<file path="config.mk">
export PLATFORM = ihp-sg13g2
export DESIGN_NAME = vx_operand_collector
export DESIGN_NICKNAME = d
export VERILOG_FILES = /design/src/rtl/vx_operand_collector.sv
export SDC_FILE = /design/constraint.sdc
export NUM_CORES = 1
export LEC_CHECK = 0
export ABC_CLOCK_PERIOD_IN_PS = 2000
export BUFFER_PORTS_ARGS = -buffer_cell sg13g2_buf_2
export CORE_ASPECT_RATIO = 1.1
export CORE_MARGIN = 30
export CORE_UTILIZATION = 35
export DETAILED_ROUTE_END_ITERATION = 8
export MAX_ROUTING_LAYER = Metal4
export SLEW_MARGIN = 20
export SYNTH_ARGS = -nofsm -noshare
export SYNTH_HDL_FRONTEND = slang
export SYNTH_SLANG_ARGS = --single-unit
</file>
<file path="constraint.sdc">
create_clock -name clk -period 2 [get_ports clk]
set_clock_uncertainty 0.2 [all_clocks]
set_input_delay 0.2 -clock clk [delete_from_list [all_inputs] [get_ports clk]]
set_output_delay 0.2 -clock clk [all_outputs]
set_load 0.01 [all_outputs]
</file>
<file path="src/rtl/vx_operand_collector.sv">
// Operand collector: accepts one issued instruction, reads its live source registers
// from a single-ported GPR file and hands the assembled operand packet to dispatch.
module vx_operand_collector #(
   parameter string INSTANCE_ID = "",
   parameter int NUM_OPDS = 3,
   parameter int NUM_THREADS = 4,
   parameter int XLEN = 32,
   parameter int NR_BITS = 5,
   parameter int ISSUE_WIS_W = 2,
   parameter int UUID_W = 16,
   parameter int PC_W = 32,
   parameter int EX_TYPE_W = 3,
   parameter int OP_TYPE_W = 4,
   parameter int OP_ARGS_W = 8,
   parameter int RRS_W = 4,
   localparam int DATA_W = NUM_THREADS * XLEN,
   localparam int IN_W = UUID_W + ISSUE_WIS_W + NUM_THREADS + PC_W + EX_TYPE_W + OP_TYPE_W
                         + OP_ARGS_W + 1 + NR_BITS + RRS_W + NUM_OPDS * NR_BITS + NUM_OPDS,
   localparam int OUT_W = UUID_W + ISSUE_WIS_W + NUM_THREADS + PC_W + EX_TYPE_W + OP_TYPE_W
                          + OP_ARGS_W + 1 + NR_BITS + NUM_OPDS * DATA_W + RRS_W
) (
   input  logic                   clk,
   input  logic                   reset,
   input  logic                   in_valid,
   input  logic [IN_W-1:0]        in_data,
   output logic                   in_ready,
   output logic                   gpr_req_valid,
   output logic [ISSUE_WIS_W-1:0] gpr_req_wis,
   output logic [NR_BITS-1:0]     gpr_req_rid,
   input  logic [DATA_W-1:0]      gpr_rsp_data,
   output logic                   out_valid,
   output logic [OUT_W-1:0]       out_data,
   input  logic                   out_ready
);

   typedef enum logic [1:0] {IDLE, FETCH, WAIT, SEND} state_e;

   typedef struct packed {
      logic [UUID_W-1:0]                   uuid;
      logic [ISSUE_WIS_W-1:0]              wis;
      logic [NUM_THREADS-1:0]              tmask;
      logic [PC_W-1:0]                     pc;
      logic [EX_TYPE_W-1:0]                ex_type;
      logic [OP_TYPE_W-1:0]                op_type;
      logic [OP_ARGS_W-1:0]                op_args;
      logic                                wb;
      logic [NR_BITS-1:0]                  rd;
      logic [RRS_W-1:0]                    rrs_id;
      logic [0:NUM_OPDS-1][NR_BITS-1:0]    rs;
      logic [NUM_OPDS-1:0]                 used_rs;
   } in_t;

   typedef struct packed {
      logic [UUID_W-1:0]                   uuid;
      logic [ISSUE_WIS_W-1:0]              wis;
      logic [NUM_THREADS-1:0]              tmask;
      logic [PC_W-1:0]                     pc;
      logic [EX_TYPE_W-1:0]                ex_type;
      logic [OP_TYPE_W-1:0]                op_type;
      logic [OP_ARGS_W-1:0]                op_args;
      logic                                wb;
      logic [NR_BITS-1:0]                  rd;
      logic [0:NUM_OPDS-1][DATA_W-1:0]     rs_data;
      logic [RRS_W-1:0]                    rrs_id;
   } out_t;

   in_t    in_s;
   state_e state_q, state_d;
   out_t   out_q, out_d;
   logic   out_valid_q, out_valid_d;
   logic   req_valid_q, req_valid_d;
   logic [NR_BITS-1:0] req_rid_q, req_rid_d;
   logic [1:0] req_slot_q, req_slot_d;
   logic [1:0] ptr_q, ptr_d;
   logic [1:0] len_q, len_d;
   logic [NUM_OPDS-1:0][NR_BITS-1:0] list_rid_q, list_rid_d;
   logic [NUM_OPDS-1:0][1:0]         list_slot_q, list_slot_d;
   logic       rsp_pend_q, rsp_pend_d;
   logic [1:0] rsp_slot_q, rsp_slot_d;

   logic [NUM_OPDS-1:0][NR_BITS-1:0] new_rid;
   logic [NUM_OPDS-1:0][1:0]         new_slot;
   logic [1:0]                       new_len;
   logic                             accept;

   assign in_s     = in_data;
   assign in_ready = reset && ((state_q == IDLE) || (state_q == SEND && out_ready));
   assign accept   = in_valid && in_ready;

   // Compact read list: only operands that are used and not x0, kept in rs1..rs3 order.
   always_comb begin
      new_rid  = '0;
      new_slot = '0;
      new_len  = '0;
      for (int k = 0; k < NUM_OPDS; k++) begin
         if (in_s.used_rs[k] && (in_s.rs[k] != '0)) begin
            new_rid[new_len]  = in_s.rs[k];
            new_slot[new_len] = 2'(k);
            new_len           = new_len + 2'd1;
         end
      end
   end

   always_comb begin
      state_d     = state_q;
      out_d       = out_q;
      out_valid_d = out_valid_q;
      req_valid_d = 1'b0;
      req_rid_d   = req_rid_q;
      req_slot_d  = req_slot_q;
      ptr_d       = ptr_q;
      len_d       = len_q;
      list_rid_d  = list_rid_q;
      list_slot_d = list_slot_q;
      rsp_pend_d  = req_valid_q;
      rsp_slot_d  = req_slot_q;

      case (state_q)
         FETCH: begin
            if (ptr_q == len_q) begin
               state_d = WAIT;
            end else begin
               req_valid_d = 1'b1;
               req_rid_d   = list_rid_q[ptr_q];
               req_slot_d  = list_slot_q[ptr_q];
               ptr_d       = ptr_q + 2'd1;
            end
         end
         WAIT: begin
            state_d     = SEND;
            out_valid_d = 1'b1;
         end
         SEND: begin
            if (out_ready) begin
               state_d     = IDLE;
               out_valid_d = 1'b0;
            end
         end
         default: ;
      endcase

      // A new instruction may enter from IDLE or in the same cycle SEND fires.
      if (accept) begin
         out_d.uuid    = in_s.uuid;
         out_d.wis     = in_s.wis;
         out_d.tmask   = in_s.tmask;
         out_d.pc      = in_s.pc;
         out_d.ex_type = in_s.ex_type;
         out_d.op_type = in_s.op_type;
         out_d.op_args = in_s.op_args;
         out_d.wb      = in_s.wb;
         out_d.rd      = in_s.rd;
         out_d.rrs_id  = in_s.rrs_id;
         out_d.rs_data = '0;
         list_rid_d    = new_rid;
         list_slot_d   = new_slot;
         len_d         = new_len;
         if (new_len == 2'd0) begin
            state_d     = SEND;
            out_valid_d = 1'b1;
            ptr_d       = '0;
         end else begin
            state_d     = FETCH;
            out_valid_d = 1'b0;
            req_valid_d = 1'b1;
            req_rid_d   = new_rid[0];
            req_slot_d  = new_slot[0];
            ptr_d       = 2'd1;
         end
      end

      if (rsp_pend_q) begin
         out_d.rs_data[rsp_slot_q] = gpr_rsp_data;
      end
   end

   always_ff @(posedge clk) begin
      if (!reset) begin
         state_q     <= IDLE;
         out_q       <= '0;
         out_valid_q <= 1'b0;
         req_valid_q <= 1'b0;
         req_rid_q   <= '0;
         req_slot_q  <= '0;
         ptr_q       <= '0;
         len_q       <= '0;
         list_rid_q  <= '0;
         list_slot_q <= '0;
         rsp_pend_q  <= 1'b0;
         rsp_slot_q  <= '0;
      end else begin
         state_q     <= state_d;
         out_q       <= out_d;
         out_valid_q <= out_valid_d;
         req_valid_q <= req_valid_d;
         req_rid_q   <= req_rid_d;
         req_slot_q  <= req_slot_d;
         ptr_q       <= ptr_d;
         len_q       <= len_d;
         list_rid_q  <= list_rid_d;
         list_slot_q <= list_slot_d;
         rsp_pend_q  <= rsp_pend_d;
         rsp_slot_q  <= rsp_slot_d;
      end
   end

   assign gpr_req_valid = req_valid_q;
   assign gpr_req_wis   = out_q.wis;
   assign gpr_req_rid   = req_rid_q;
   assign out_valid     = out_valid_q;
   assign out_data      = out_q;

endmodule

</file>
==> metrics.csv <==
metric,value,unit
startpoint types,input port,
Synth Instances,2032,
Congestion Overflow GR,0,
placed insts,3345,
WHS,0.07104,ns
commonest cells in the netlist,"501 x dfrbpq_1, 500 x o21ai_1, 473 x nand3_1",
gr usage total,0.1341,
min Tclk post-route,1.976,ns
Post-Layout Inst Area,56090,um^2
layout cell share with drive strength beyond 1,0.2288,
"FF+latch count, synth",501,
share of the synthesized area in the top cell type,0.6424,
H-tree levels,4,
Fin Setup TNS,0,ns
Die W,375.0,um
Slew headroom,0.8251,
worst r2r dst,list_rid_q[4],
final setup fails,0,
number of global-route vias before repair,20460,
max-fanout violation count,1,
DIE HEIGHT,406.5,um
register area share after synthesis,0.6424,
final WL,118.1,mm
nets,3883,
# IOs,702,
crit end category,flop,
clock sinks,501,
Int Pwr,20.57,mW
fraction of the cycle the final worst path needs,0.9879,
reg2reg setup slack,0.14,ns
outcome,finished with violations,
Via Count,19890,
P_leak,3685,nW
Core Area,108100,um^2
initial antenna violation count,0,
"Cell Area, Synth",38200,um^2
maxcap violations,0,
failing checks,fanout limit,
Sw Share,0.1658,
drt wl/cell,32.33,um
Worst Setup EP,list_rid_q[4],
Area Growth Syn to Fin,46.83,%
Hold Path Stages,5,
Cell Pwr Density,439.8,nW/um^2
fmax,506.1,MHz
Reg2Reg Launch Point,state_q[1],
antenna cells,0,
cts bufs inserted,80,
Non-Filler Instances,3654,
worst setup path category,input port to flop,
Clock power frac,0.363,
Syn Area/Cell,18.80,um^2
WP data arrival,1.96,ns
Root Buffer Master,buf_16,
drt pass-1 iters,5,
synth unique cells,35,
first-pass GRT wire length,167.0,mm
Overall Power,24.67,mW
Initial Util,0.3533,
DR WL Metal3,54.89,mm
drt drc,0,
net load switching power,4.090,mW
worst hold path class,input port to flop,
Ys Warns,1,
die area,152400,um^2
Worst Path Required,1.99,ns
Comb power frac,0.067,
CTS tree,built,
largest net degree at the start of global routing,17,
worst reg-to-reg path cell count,9,
Synth Flop Type,dfrbpq_1,
Metal4 wire len,2.947,mm
Metal2 Wirelength,60.31,mm
placed wire-length estimate,93.81,mm
RSZ-0062 raised after global routing,no,
Seq pwr share,0.569,
buffers added on ports,701,
GPL Wtd Cong,0.8405,
largest area contributor in the synthesized netlist,dfrbpq_1,
final hold vios,0,
number of nets with antenna violations after routing,0,
largest fanout on the critical path,6,
Site Rows,91,
Area after DPL,48690,um^2
clock latency at the later pin of the worst-skew pair,0.32,ns
Final Max Slew Viols,0,
Max IR drop VDD,0.01150,V
Synth area leaders,"dfrbpq_1 64%, o21ai_1 12%, nand3_1 11%",
Iter 0 DRT Violations,1247,
DR vias/cell,5.443,
TAP cells,0,
Max Root-Sink Buffers,3,
most numerous cell in the Yosys netlist,dfrbpq_1,
clk slew on worst S/H paths,0.02,ns
CP Launch Point,reset,
pin slew with the least headroom to its limit,0.4385,ns
## layer usage
layer / global-route usage / vias to the layer above / part of all wire
Metal1: - / 10200 / -
Metal3: 0.1641 / 451 / 0.46
Metal2: 0.2288 / 9238 / 0.51
Metal4: 0.001753 / 0 / 0.025
Metal5: - / - / 0
## worst max-delay path, stage by stage
cell and delay, ns:
dlygate4sd3_1 0.39, buf_2 0.13, inv_1 0.09, a21o_1 0.16
inv_2 0.06, nand2_1 0.10, buf_1 0.14, buf_2 0.13
a21o_1 0.12, dlygate4sd3_1 0.39, o21ai_1 0.05
## area by class of cell
cell class              count  area, um^2
tie cells                 501        3636
fillers                  5869       52050
inverters                  97       531.6
flip-flops and latches    501       24550
clock buffers              82        3698
repair buffers           1238       12550
multi-input cells        1235       11140
## power by group through the flow
stage | clock network [mW] | logic (mW) | registers, mW
2_1_floorplan | 0 | 0.698 | 14.2
3_3_place_gp | 0 | 1.32 | 14.1
3_5_place_dp | 0 | 1.33 | 14.1
4_1_cts | 9.06 | 1.62 | 14.0
5_1_grt | 9.41 | 1.81 | 14.1
6_report | 8.96 | 1.66 | 14.0
## how the worst min path moves through the flow
stage / end / start / slack [ns]
6_report: gpr_req_rid[1] / in_data[14] / 0.07
5_1_grt: list_rid_q[1] / in_data[14] / 0.02
4_1_cts: gpr_req_rid[1] / in_data[14] / 0.0001
3_5_place_dp: rsp_slot_q[0] / req_slot_q[0] / 0.07
3_3_place_gp: rsp_slot_q[0] / req_slot_q[0] / 0.07
2_1_floorplan: rsp_slot_q[0] / req_slot_q[0] / 0.06
## through the flow
stage,util,worst slack [ns]
after floorplan,-,0.5577
after global placement,0.4501,0.2369
after detailed placement,0.4502,0.1217
after CTS,0.5184,0.04370
after global routing,0.5187,0.008910
final,0.5187,0.02421
## state kept, by name, indices dropped and copies added (netlist names)
signal         flops
req_slot_q         2
ptr_q              2
list_slot_q        5
len_q              2
out_valid          1
rsp_slot_q         2
gpr_req_valid      1
gpr_req_wis        2
rsp_pend_q         1
out_data         461
state_q            2
list_rid_q        15
gpr_req_rid        5
## logic make-up after synthesis
group / count (synthesis) / synth area share
other cells: 1 / 0.0001900
simple gates: 680 / 0.1559
xor+xnor: 6 / 0.002280
buf+inv: 295 / 0.06587
flops: 501 / 0.6424
mux: 5 / 0.002375
compound gates: 544 / 0.1309
## cell usage in the layout, fill, tap and decap left out, types with 3 or more instances in the layout
cell	count
buf_8	6
nand3_1	473
buf_4	9
nor2_1	3
o21ai_1	500
a22oi_1	5
a21o_1	13
nor4_1	3
nand2_1	153
buf_16	82
dfrbpq_1	500
nand2b_1	6
inv_1	95
dlygate4sd3_1	226
and2_1	11
nand4_1	5
and3_1	3
buf_1	266
buf_2	731
mux2_1	5
or2_1	3
tiehi	501
xnor2_1	4
nor3_1	9
a21oi_1	24
## timing repair
action	4_1_cts	5_1_grt
setup buffers	0	1
hold endpoints to repair	484	1
setup endpoints to repair	0	14
hold buffers	225	1
resized for setup	0	4
(Power assumes the default switching activity.)
